## src/rtl/if_pkg.sv

```systemverilog
// ---------------------------------------------------------------------------
// if_pkg
// Shared definitions for the fetch-stage PC sequencer slice.
//   state_t     : sequencer FSM states (RUN, BUBBLE)
//   ADDR_W      : fetch address width
//   REDIR_CNT_W : width of the accepted-redirect counter
//   PC_STEP     : sequential fetch increment (one 32-bit instruction)
// ---------------------------------------------------------------------------
package if_pkg;

  localparam int ADDR_W      = 32;
  localparam int REDIR_CNT_W = 16;

  localparam logic [ADDR_W-1:0] PC_STEP = 32'd4;

  typedef enum logic {
    RUN    = 1'b0,
    BUBBLE = 1'b1
  } state_t;

endpackage

```

## src/rtl/if_pc_adder.sv

```systemverilog
// ---------------------------------------------------------------------------
// if_pc_adder
// Sequential-fetch incrementer: pcPlus = pcIn + PC_STEP, wrapping mod 2^32.
// Ports:
//   pcIn   in  ADDR_W  current fetch address
//   pcPlus out ADDR_W  next sequential fetch address
// ---------------------------------------------------------------------------
module if_pc_adder
  import if_pkg::*;
(
  input  logic [ADDR_W-1:0] pcIn,
  output logic [ADDR_W-1:0] pcPlus
);

  // Plain modular add; carry out of bit 31 is discarded so 0xFFFF_FFFC
  // rolls over to 0.
  assign pcPlus = pcIn + PC_STEP;

endmodule

```

## src/rtl/if_pc_sequencer.sv

```systemverilog
// ---------------------------------------------------------------------------
// if_pc_sequencer
// Fetch-stage program-counter sequencer. Holds the fetch PC, steps it by 4,
// honours hazard stalls and takes EX-stage branch redirects with a
// configurable bubble (FLUSH_CYCLES) during which IF/ID is squashed.
//
// Parameters:
//   RESET_PC      fetch address after reset
//   FLUSH_CYCLES  redirect penalty in cycles (1..15)
//
// Ports:
//   clk            in   1   rising-edge clock
//   rst_n          in   1   asynchronous active-low reset
//   stall          in   1   hazard-unit PC hold (ignored in BUBBLE)
//   branchTaken    in   1   EX-stage branch resolved taken
//   branchTarget   in   32  redirect target from the EX branch adder
//   pc             out  32  registered instruction-memory fetch address
//   PostPc         out  32  pc + 4 (combinational) to IF/ID
//   fetchValid     out  1   instruction at pc is architecturally valid
//   flushIFID      out  1   squash IF/ID contents this cycle
//   redirectCount  out  16  accepted-redirect counter (wraps)
//   misaligned     out  1   misaligned-target pulse
//
// Build option:
//   PC_ALIGN_CHECK_EN  when defined, misaligned redirect targets are forced
//                      to word alignment and flagged on 'misaligned' for one
//                      cycle; when undefined the target loads unmodified and
//                      'misaligned' is tied low.
// ---------------------------------------------------------------------------
module if_pc_sequencer
  import if_pkg::*;
#(
  parameter logic [ADDR_W-1:0] RESET_PC     = 32'h0000_0000,
  parameter int unsigned       FLUSH_CYCLES = 1
) (
  input  logic                   clk,
  input  logic                   rst_n,
  input  logic                   stall,
  input  logic                   branchTaken,
  input  logic [ADDR_W-1:0]      branchTarget,
  output logic [ADDR_W-1:0]      pc,
  output logic [ADDR_W-1:0]      PostPc,
  output logic                   fetchValid,
  output logic                   flushIFID,
  output logic [REDIR_CNT_W-1:0] redirectCount,
  output logic                   misaligned
);

  // The bubble counter is reloaded with FLUSH_CYCLES-1 so that a value of
  // zero means "this is the last squashed cycle".
  localparam logic [3:0] BUBBLE_RELOAD = 4'(FLUSH_CYCLES - 1);

  state_t                 state, stateNext;
  logic [3:0]             bubbleCnt, bubbleCntNext;
  logic [ADDR_W-1:0]      pcNext;
  logic                   fetchValidNext;
  logic                   flushNext;
  logic [REDIR_CNT_W-1:0] redirectCountNext;
  logic [ADDR_W-1:0]      loadTarget;

  // Sequential incrementer shared by PostPc and the next-pc mux.
  if_pc_adder u_adder (
    .pcIn   (pc),
    .pcPlus (PostPc)
  );

`ifdef PC_ALIGN_CHECK_EN
  logic misalignedNext;

  // Misaligned targets are snapped down to the enclosing word so fetch
  // never issues an unaligned address.
  assign loadTarget = {branchTarget[ADDR_W-1:2], 2'b00};
`else
  assign loadTarget = branchTarget;
  assign misaligned = 1'b0;
`endif

  // Next-state and next-output logic. A taken branch is checked before
  // anything else so it wins over stall and over an in-progress bubble.
  // In RUN, fetchValid==0 only occurs on the first edge after reset; that
  // edge validates RESET_PC instead of stepping past it.
  always_comb begin
    stateNext         = state;
    pcNext            = pc;
    fetchValidNext    = fetchValid;
    flushNext         = flushIFID;
    bubbleCntNext     = bubbleCnt;
    redirectCountNext = redirectCount;
`ifdef PC_ALIGN_CHECK_EN
    misalignedNext    = 1'b0;
`endif

    if (branchTaken) begin
      stateNext         = BUBBLE;
      pcNext            = loadTarget;
      bubbleCntNext     = BUBBLE_RELOAD;
      fetchValidNext    = 1'b0;
      flushNext         = 1'b1;
      redirectCountNext = redirectCount + 16'd1;
`ifdef PC_ALIGN_CHECK_EN
      misalignedNext    = |branchTarget[1:0];
`endif
    end else begin
      case (state)
        RUN: begin
          fetchValidNext = 1'b1;
          flushNext      = 1'b0;
          if (!stall && fetchValid) begin
            pcNext = PostPc;
          end
        end
        BUBBLE: begin
          if (bubbleCnt == 4'd0) begin
            stateNext      = RUN;
            fetchValidNext = 1'b1;
            flushNext      = 1'b0;
          end else begin
            bubbleCntNext  = bubbleCnt - 4'd1;
            fetchValidNext = 1'b0;
            flushNext      = 1'b1;
          end
        end
      endcase
    end
  end

  // State register. Reset is asynchronous so a reset arriving mid-bubble
  // takes effect immediately rather than at the next edge.
  always_ff @(posedge clk or negedge rst_n) begin
    if (!rst_n) begin
      state         <= RUN;
      pc            <= RESET_PC;
      fetchValid    <= 1'b0;
      flushIFID     <= 1'b0;
      bubbleCnt     <= 4'd0;
      redirectCount <= '0;
    end else begin
      state         <= stateNext;
      pc            <= pcNext;
      fetchValid    <= fetchValidNext;
      flushIFID     <= flushNext;
      bubbleCnt     <= bubbleCntNext;
      redirectCount <= redirectCountNext;
    end
  end

`ifdef PC_ALIGN_CHECK_EN
  // Misaligned flag is registered alongside the pc load so it lines up with
  // the corrected address on the fetch bus.
  always_ff @(posedge clk or negedge rst_n) begin
    if (!rst_n) begin
      misaligned <= 1'b0;
    end else begin
      misaligned <= misalignedNext;
    end
  end
`endif

endmodule

```

## config.mk

```make
export PLATFORM = ihp-sg13g2
export DESIGN_NAME = if_pc_sequencer
export DESIGN_NICKNAME = d
export VERILOG_FILES = /design/src/rtl/if_pkg.sv /design/src/rtl/if_pc_adder.sv /design/src/rtl/if_pc_sequencer.sv
export SDC_FILE = /design/constraint.sdc
export NUM_CORES = 1
export LEC_CHECK = 0
export ABC_CLOCK_PERIOD_IN_PS = 1300
export BUFFER_PORTS_ARGS = -buffer_cell sg13g2_buf_2
export CAP_MARGIN = 20
export CORE_ASPECT_RATIO = 0.6
export CORE_MARGIN = 25
export CORE_UTILIZATION = 46
export CTS_CLUSTER_SIZE = 4
export DETAILED_ROUTE_END_ITERATION = 10
export GPL_TIMING_DRIVEN = 0
export PLACE_DENSITY = 0.78
export SYNTH_ARGS = -nofsm -noshare
export SYNTH_HDL_FRONTEND = slang
export SYNTH_HIERARCHICAL = 1
export SYNTH_SLANG_ARGS = --single-unit
```

## constraint.sdc

```tcl
create_clock -name clk -period 1.3 [get_ports clk]
set_clock_uncertainty 0.1 [all_clocks]
set_input_delay 0.26 -clock clk [delete_from_list [all_inputs] [get_ports clk]]
set_output_delay 0.26 -clock clk [all_outputs]
set_load 0.02 [all_outputs]
```

==> results of run 1 <==
-- final timing paths --
kind | start | to | slack, ps | cells past startpoint
hold reg to reg | redirectCount[15] | redirectCount[15] | 180 | 1
max in group asynchronous | rst_n | redirectCount[0] | 150 | 4
hold / removal | redirectCount[15] | redirectCount[15] | 180 | 1
setup / recovery | pc[4] | PostPc[24] | -500 | 9
setup reg to reg | pc[4] | pc[24] | -390 | 12
min in group asynchronous | rst_n | redirectCount[5] | 340 | 2
-- cell families after synthesis --
family	Yosys count	share of synthesized area [%]
simple gates	143	23.4
compound gates	69	11.5
xor+xnor	45	11.9
other cells	1	0.133
buf+inv	35	4.64
flops	54	48.4
-- per-stage QoR --
stage | power (W) | hold slack (ps)
after floorplan | 0.00338 | 175
after global placement | 0.00388 | 168
after detailed placement | 0.00393 | 169
after CTS | 0.00499 | 184
after global routing | 0.00530 | 189
final | 0.00509 | 183
-- power groups by stage --
stage | clock network, W | registers, W | logic, W
6_report | 0.000966 | 0.00273 | 0.00139
4_1_cts | 0.000979 | 0.00272 | 0.00128
2_1_floorplan | 0 | 0.00286 | 0.000516
3_5_place_dp | 0 | 0.00276 | 0.00117
3_3_place_gp | 0 | 0.00276 | 0.00112
5_1_grt | 0.00103 | 0.00276 | 0.00151
-- area by class of cell --
cell class	count	share of cell area, %
clock inverter	2	0.139
timing repair buffer	187	23.0
sequential	54	34.0
clock buffer	14	3.17
buffer	21	2.38
multi-input combinational	257	36.2
inverter	14	0.970
tie	1	0.0924
-- per-layer routing --
| layer | wire length [um] | share of wire (%) | GRT usage [%] |
|---|---|---|---|
| Metal5 | 0 | 0 | 0 |
| Metal4 | 287 | 1.8 | 0 |
| Metal3 | 6980 | 44 | 12.7 |
| Metal2 | 8450 | 54 | 19.0 |
-- timing repair --
action	CTS	global route
setup buffers	35	19
pin swaps	21	21
gates resized for setup	26	60
setup endpoints to repair	54	55
-- Yosys cell counts --
library cell  instances  area (sq um)
buf_4                 3          43.5
and4_1                1          14.5
o21ai_1               1          9.07
buf_1                16           116
or4_1                 1          14.5
nand2b_1              2          18.1
tielo                 1          7.26
inv_1                14          76.2
dfrbpq_1             54          2650
nor2b_1              33           299
nand2_1              17           123
a21oi_1              67           608
nor4_1                4          43.5
nand4_1              11           120
buf_2                 2          18.1
nor2_1               46           334
a21o_1                1          12.7
nor4_2                3          65.3
nand3_1              11          99.8
or2_1                 1          9.07
or3_1                 2          25.4
nor3_1                8          72.6
nor3_2                2          32.7
and2_1                1          9.07
xnor2_1              28           406
xor2_1               17           247
-- flip-flops by register name, summed over array words and instances (netlist names) --
name / flops
flushIFID: 1
bubbleCnt: 4
pc: 32
fetchValid: 1
redirectCount: 16
==> key figures, run 1 <==
Clock network
  • Clock Path Buffers: 2
  • Number of H-tree levels: 3
  • Clock-pin slew on the worst setup and hold paths: ~30 ps
  • Root Driver: buf_8
  • Cts hold-fix bufs: 0
  • Latest clock arrival within the worst-skew pair: approximately 180 ps
  • TritonCTS Buffers: 9
  • TritonCTS clock tree: done
  • Clock sink count: between 50 and 60

Route
  • First drt pass iteration count: 4
  • Routed len/inst: 28.6 um
  • DR iter-0 viols: 230
  • Vias per inst: about 5.6
  • Routed wire length: 15,700 um
  • Via count: 3,094
  • DRC: 0
  • Routed Antenna Nets: 0

Timing
  • Final period util: 138%
  • Min Tclk post-route: 1800 ps
  • Max-slew headroom: around 84%
  • Final Hold Viols: 0
  • PnR worst setup slack: -497 ps
  • Setup tns final: -16,610 ps
  • Max Freq: approximately 560 MHz
  • Final setup vio count: 51
  • RSZ-0062 raised after global routing: true
  • Max-fanout violation count: 0
  • Slew Limit Fails: 0
  • Worst-Margin Slew: 402 ps

Layout
  • Most frequent cells in the layout: 129 x buf_2, 69 x buf_1, 43 x nor2_1, 40 x a21oi_1, 39 x dfrbpq_1
  • Most common cell after layout, fill and taps aside: buf_2
  • Cell Count, Final, Fillers Out: 550
  • Final Cell Area: 7850 sq um
  • Area grow syn2layout: 43.5%
  • Number of fillers in the final layout: between 500 and 600
  • Final Util: 70.6%
  • # diodes: 0
  • Footprint of the multi-input gates: 2840 sq um
  • Share of cells above drive strength 1: 41.3%
  • Final nets: between 500 and 600
  • Register area: 2670 sq um

Yosys
  • Syn avg cell area: about 16 sq um
  • Synthesis warning total: 4
  • Syn nets: 383
  • Post-synthesis register bit count: 54
  • Cell Area, Synth: between 5000 and 6000 sq um
  • Seq/Total Area, Yosys: 48.4%
  • Synth Instances: between 300 and 400
  • Netlist cell types: 26

Power
  • Lkg Pwr: 265 nW
  • Sw frac: about a quarter
  • NetSw: 0.00136 W
  • PD cells: 648 nW/um^2
  • Internal Power: 0.00373 W
  • Clock power frac: 19.0%
  • Combinational fraction of design power: 27.3%
  • Maximum vdd drop: 6.83 mV
  • Power share of the sequential group: 53.7%

Floorplanning
  • Num ports: 119
  • Row cnt: 21
  • Initial Utilization: between 40% and 50%
  • Tapcells inserted: 0
  • Die X-Extent: 191 um
  • Die H: between 100 and 150 um
  • Die area: 25,700 sq um
  • Core footprint: 11,100 sq um

Placement
  • Post-Place Setup Slack: -546 ps
  • HPWL after DPL: 11,900 um
  • PortBufs: approximately 120
  • RePlAce Congestion: 0.552
  • Post-DP Area: 6820 sq um
  • Placed Instances: ~490

GRT
  • Vias in the first global route: ~3,200
  • Gr usage total: 7.75%
  • First-pass GRT wire length: around 23,000 um
  • Largest net degree at the start of global routing: 9
  • Initial antenna violation count: 0
  • GR Overflow Total: 0

Worst hold path
  • Worst hold path type: flop to flop

Critical path
  • CP Max Fanout: 8
  • CP required: 940 ps
  • Slowest-stage cell, CP: dfrbpq_2
  • Startpoint types: flop
  • Crit path max-delay family: buffers and inverters
  • CP cell instances: nand4_1, buf_4, buf_8, or4_1, buf_8, buf_16, nor3_1, xor2_1, buf_2
  • CP arrival: 1440 ps
  • Critical path's largest stage delay: ~190 ps
  • CP Class: flop to output pin
  • CP Buf/Inv Count: 5
  • Most frequent CP cell: buf_8
  • CP endpoint kind: output pin

Flow run
  • Max Cap Viol: 0

Outcome
  • Violated checks: setup timing
  • Status: finished, violations left
Note: power is estimated with default switching activity, not from simulation.
==> inputs of run 2 (changes only) <==
--- a/config.mk
+++ b/config.mk
@@ -19,3 +19,4 @@
 export SYNTH_HDL_FRONTEND = slang
 export SYNTH_HIERARCHICAL = 1
 export SYNTH_SLANG_ARGS = --single-unit
+export TNS_END_PERCENT = 50
==> run 2 against run 1 <==
The flow still finishes with violations (setup timing). Die area is the same. Global-route usage grew 0.27 points. Flip-flop and latch count is the same. First-iteration DRC count grew 2.6%. Worst setup slack lost 4.0 ps. Sequential power is essentially flat. Register-to-register slack is essentially flat. Critical path depth shrank 1. Via count grew 1.3%. Combinational power shrank 4%. Utilization shrank 2.0 points. Critical endpoint is now PostPc[28].
==> key figures, run 2 (synthesis gave the netlist of run 1 again) <==
Route
  • First drt pass iteration count: 4
  • Routed wire length: 15,700 um
  • DRC: 0
  • DR iter-0 viols: ~240
  • Routed len/inst: 28.2 um
  • Routed Antenna Nets: 0
  • Via count: roughly 3,100
  • Vias per inst: approximately 5.6

Layout
  • Most common cell after layout, fill and taps aside: buf_2
  • Largest regs: pc (32), redirectCount (16), bubbleCnt (4)
  • Largest reg by FF count: pc
  • Max reg flops: 32
  • # diodes: 0
  • Area grow syn2layout: 39.4%
  • Final nets: 586
  • Most frequent cells in the layout: 129 x buf_2, 79 x buf_1, 61 x a21oi_1, 44 x nor2_1, 38 x dfrbpq_1
  • Share of cells above drive strength 1: 34.4%
  • Cell Count, Final, Fillers Out: 555

Critical path
  • CP cell instances: nand4_1, buf_4, or4_1, buf_8, buf_1, nor4_2, xor2_1, buf_2
  • Startpoint types: flop
  • CP Max Fanout: 2
  • CP arrival: between 1000 and 1500 ps
  • CP Buf/Inv Count: 4
  • Crit path max-delay family: simple AND/OR/NAND/NOR gates
  • Slowest-stage cell, CP: or4_1
  • CP Class: flop to output pin
  • Flop2flop setup slack: -380 ps
  • CP required: 940 ps
  • CP endpoint kind: output pin
  • Critical path's largest stage delay: 220 ps

Clock network
  • Clock Path Buffers: 2
  • Number of H-tree levels: 3
  • TritonCTS clock tree: done
  • Clock-pin slew on the worst setup and hold paths: 30 ps
  • TritonCTS Buffers: 9
  • Root Driver: buf_8
  • Clock sink count: 54
  • Latest clock arrival within the worst-skew pair: 180 ps

Floorplanning
  • Core footprint: ~11,000 sq um
  • Row cnt: 21
  • Tapcells inserted: 0
  • Num ports: 119
  • Die area: 25,700 sq um
  • Die X-Extent: 191 um
  • Die H: 134 um
  • Initial Utilization: 49.2%

Power
  • Power share of the sequential group: 54.0%
  • NetSw: 0.00135 W
  • Internal Power: between 0.003 and 0.004 W
  • Lkg Pwr: 268 nW
  • Clock power frac: slightly below 20%
  • Sw frac: between 20% and 30%
  • Combinational fraction of design power: a little over a quarter
  • Maximum vdd drop: 10.3 mV
  • PD cells: 660 nW/um^2

Timing
  • Max-fanout violation count: 0
  • Final setup vio count: between 40 and 50
  • Setup tns final: -14,350 ps
  • Max Freq: 555 MHz
  • Final period util: 139%
  • Slew Limit Fails: 0
  • PnR worst setup slack: -501 ps
  • Final Hold Viols: 0
  • Min Tclk post-route: approximately 1800 ps
  • Worst-Margin Slew: 427 ps
  • RSZ-0062 raised after global routing: true
  • Max-slew headroom: 83.0%

Outcome
  • Violated checks: setup timing
  • Status: finished, violations left

Placement
  • Placed Instances: approximately 490
  • PortBufs: around 120
  • HPWL after DPL: between 10,000 and 15,000 um
  • RePlAce Congestion: about 0.54

GRT
  • Vias in the first global route: 3,198
  • Largest net degree at the start of global routing: 9
  • First-pass GRT wire length: 23,100 um
  • GR Overflow Total: 0
  • Initial antenna violation count: 0
  • Gr usage total: under 10%

Worst hold path
  • Worst hold path type: flop to flop

Flow run
  • Max Cap Viol: 0
[run 2: cell count changes in the layout (fill, tap and decap cells not counted), sizes merged]
cell / before / now
buf: 222 / 227
[run 2: through the flow]
| step | area [sq um] | total power, W | setup slack [ps] | hold WS [ps] | utilization [%] |
|---|---|---|---|---|---|
| global placement | 6610 | 0.00388 | -307 | 172 | 59.4 |
| detailed placement | 6810 | 0.00394 | -562 | 181 | 61.2 |
| CTS | 7480 | 0.00499 | -461 | 190 | 67.3 |
| floorplan | 5550 | 0.00337 | -277 | 175 | - |
| global route | 7630 | 0.00525 | -596 | 193 | 68.6 |
| finish | 7630 | 0.00503 | -501 | 186 | 68.6 |
[run 2: path summary, 6_finish.rpt]
path	from	to	cells past startpoint
max in group asynchronous	rst_n	pc[0]	3
max	pc[16]	PostPc[28]	8
min in group asynchronous	rst_n	redirectCount[15]	2
min	redirectCount[9]	redirectCount[9]	1
max reg2reg	pc[8]	pc[15]	12
min reg2reg	redirectCount[9]	redirectCount[9]	1
[run 2: repair_timing]
item                                    in CTS  in global routing
endpoints found under the setup margin      54                 56
resized for setup                           24                 18
setup buffers                               42                  9
pin swaps                                   22                 14
hold buffers                                 0                  0
endpoints found under the hold margin        0                  0
[run 2: power by group through the flow]
stage / clock, W / combinational (W) / sequential, W
2_1_floorplan: 0 / 0.000513 / 0.00286
3_3_place_gp: 0 / 0.00112 / 0.00276
3_5_place_dp: 0 / 0.00117 / 0.00277
4_1_cts: 0.000979 / 0.00130 / 0.00271
5_1_grt: 0.00105 / 0.00145 / 0.00274
6_report: 0.000975 / 0.00134 / 0.00272
[run 2: layout make-up]
class,instances,area (sq um)
multi-input combinational,257,2690
clock inverter,2,10.9
timing repair buffer,192,1730
tie,1,7.26
inverter,14,76.2
fill,548,3500
sequential,54,2670
clock buffer,14,249
buffer,21,189
[run 2: routing by layer]
layer   wire [um]  vias up  share of wire (%)  track usage, %
Metal5          0        -                  0               0
Metal4        255        0                1.6               0
Metal3       6840       65                 44            12.8
Metal2       8570     1446                 55            20.1
Metal1          -     1624                  -               -
==> inputs of run 3 (changes only) <==
--- a/config.mk
+++ b/config.mk
@@ -13,8 +13,10 @@
 export CORE_UTILIZATION = 46
 export CTS_CLUSTER_SIZE = 4
 export DETAILED_ROUTE_END_ITERATION = 10
+export GPL_ROUTABILITY_DRIVEN = 0
 export GPL_TIMING_DRIVEN = 0
 export PLACE_DENSITY = 0.78
+export REMOVE_ABC_BUFFERS = 1
 export SYNTH_ARGS = -nofsm -noshare
 export SYNTH_HDL_FRONTEND = slang
 export SYNTH_HIERARCHICAL = 1
==> run 3 against run 2 <==
The flow still finishes with violations (setup timing). Critical path depth down 1. Die area unchanged. Final cell count fell by 2.7%. Non-clock buffer count is 10 lower. Power down 1.1%. Fmax up 0.54%. Sequential power about the same. Count of clock-buffer cells in the layout fell by 5.
==> key figures, run 3 (synthesis gave the netlist of run 1 again) <==
Outcome
  • Status: finished, violations left
  • Violated checks: setup timing

Layout
  • Number of fillers in the final layout: 540
  • Most common cell after layout, fill and taps aside: buf_2
  • Final Cell Area: approximately 7700 sq um
  • # diodes: 0
  • Largest regs: pc (32), redirectCount (16), bubbleCnt (4)
  • Share of cells above drive strength 1: between 40% and 50%
  • Cell Count, Final, Fillers Out: 540
  • Most frequent cells in the layout: 133 x buf_2, 55 x buf_1, 50 x a21oi_1, 41 x nor2_1, 37 x dfrbpq_1
  • Max reg flops: 32
  • Register area: 2680 sq um
  • Largest reg by FF count: pc
  • Final nets: 576
  • Footprint of the multi-input gates: about 2800 sq um
  • Area grow syn2layout: 40.3%

Floorplanning
  • Core footprint: 11,100 sq um
  • Die X-Extent: between 150 and 200 um
  • Tapcells inserted: 0
  • Initial Utilization: 49.2%
  • Row cnt: 21
  • Num ports: about 120
  • Die area: 25,700 sq um
  • Die H: 134 um

Critical path
  • CP Buf/Inv Count: 3
  • Critical path's largest stage delay: 300 ps
  • CP cell instances: buf_8, nand4_1, or4_1, buf_8, nor4_2, xor2_1, buf_2
  • Levels on crit path: 7
  • CP Class: flop to output pin
  • Slowest-stage cell, CP: or4_1
  • R2R cell count: 11
  • Startpoint types: flop
  • CP endpoint kind: output pin
  • CP arrival: 1430 ps
  • Crit path max-delay family: simple AND/OR/NAND/NOR gates
  • CP required: ~940 ps
  • Most frequent CP cell: buf_8
  • CP Max Fanout: 7

Placement
  • Post-DP Area: between 6000 and 7000 sq um
  • Placed Instances: 482
  • Post-Place Setup Slack: -748 ps
  • PortBufs: 117
  • HPWL after DPL: 11,500 um

Power
  • Maximum vdd drop: 7.51 mV
  • PD cells: 649 nW/um^2
  • Lkg Pwr: between 200 and 300 nW
  • Design Power: 0.00498 W

Route
  • Via count: between 3,000 and 4,000
  • Vias per inst: 5.72
  • Routed len/inst: between 20 and 30 um
  • Metal2 WL: around 7500 um
  • Routed Antenna Nets: 0
  • Routed length on Metal4: around 330 um
  • Routed wire length: 15,100 um
  • DRC: 0
  • DR iter-0 viols: about 180
  • Metal3 Wirelength: around 7300 um
  • First drt pass iteration count: 4

Timing
  • RSZ-0062 raised after global routing: true
  • Min Tclk post-route: 1790 ps
  • Worst-Margin Slew: 416 ps
  • Final setup vio count: 55
  • Max-fanout violation count: 0
  • Max-slew headroom: 83.4%
  • Final Hold Viols: 0
  • Max Freq: 558 MHz
  • PnR worst setup slack: -491 ps
  • Slew Limit Fails: 0
  • Setup tns final: -15,120 ps
  • Final period util: 138%

Clock network
  • Clock Path Buffers: 2
  • TritonCTS Buffers: 9
  • Cts hold-fix bufs: 0
  • Latest clock arrival within the worst-skew pair: 180 ps
  • Root Driver: buf_8
  • Number of H-tree levels: 3
  • Clock sink count: 54
  • Clock-pin slew on the worst setup and hold paths: 30 ps
  • TritonCTS clock tree: done

GRT
  • Largest net degree at the start of global routing: 9
  • Gr usage total: 7.61%
  • GR Overflow Total: 0
  • Vias in the first global route: 3,146
  • First-pass GRT wire length: 22,200 um
  • Initial antenna violation count: 0

Worst hold path
  • Worst hold path type: flop to flop
  • Hold path cells: 1

Flow run
  • Max Cap Viol: 0
-- run 3: cell types whose count changed in the layout (fill, tap and decap cells not counted), sizes merged --
cell,delta
buf,-15
-- run 3: layout make-up --
type | count | share of cell area [%]
clock buffer | 9 | 2.77
inverter | 14 | 0.993
timing repair buffer | 203 | 24.7
sequential | 54 | 34.9
multi-input combinational | 257 | 36.4
clock inverter | 2 | 0.142
tie | 1 | 0.0946
-- run 3: final timing paths --
check,start,end,slack (ps)
worst min register to register,redirectCount[15],redirectCount[15],170
worst min-delay path,redirectCount[15],redirectCount[15],170
max in group asynchronous,rst_n,pc[7],310
min in group asynchronous,rst_n,pc[9],480
worst max register to register,pc[12],pc[24],-430
worst max-delay path,pc[12],PostPc[26],-490
-- run 3: repair_timing --
action	4_1_cts	5_1_grt
endpoints found under the hold margin	0	0
setup endpoints to repair	70	66
setup buffers	36	23
gates resized for setup	68	42
pin swaps	38	29
-- run 3: metal layers --
layer	global-route usage [%]	vias up	share of wire [%]
Metal1	-	1587	-
Metal2	17.8	1445	49
Metal3	13.2	54	48
Metal4	0	2	2.2
Metal5	0	-	0.13
-- run 3: metrics by stage --
stage	util [%]	hold WS, ps
after global routing	69.0	183
after CTS	66.5	178
after detailed placement	59.7	170
after global placement	57.1	168
final	69.0	174
after floorplan	-	174
-- run 3: power breakdown --
| group | internal (W) | switching, W |
|---|---|---|
| registers | 0.00255 | 0.000185 |
| logic | 0.000591 | 0.000750 |
| clock network | 0.000514 | 0.000392 |
| total | 0.00365 | 0.00133 |
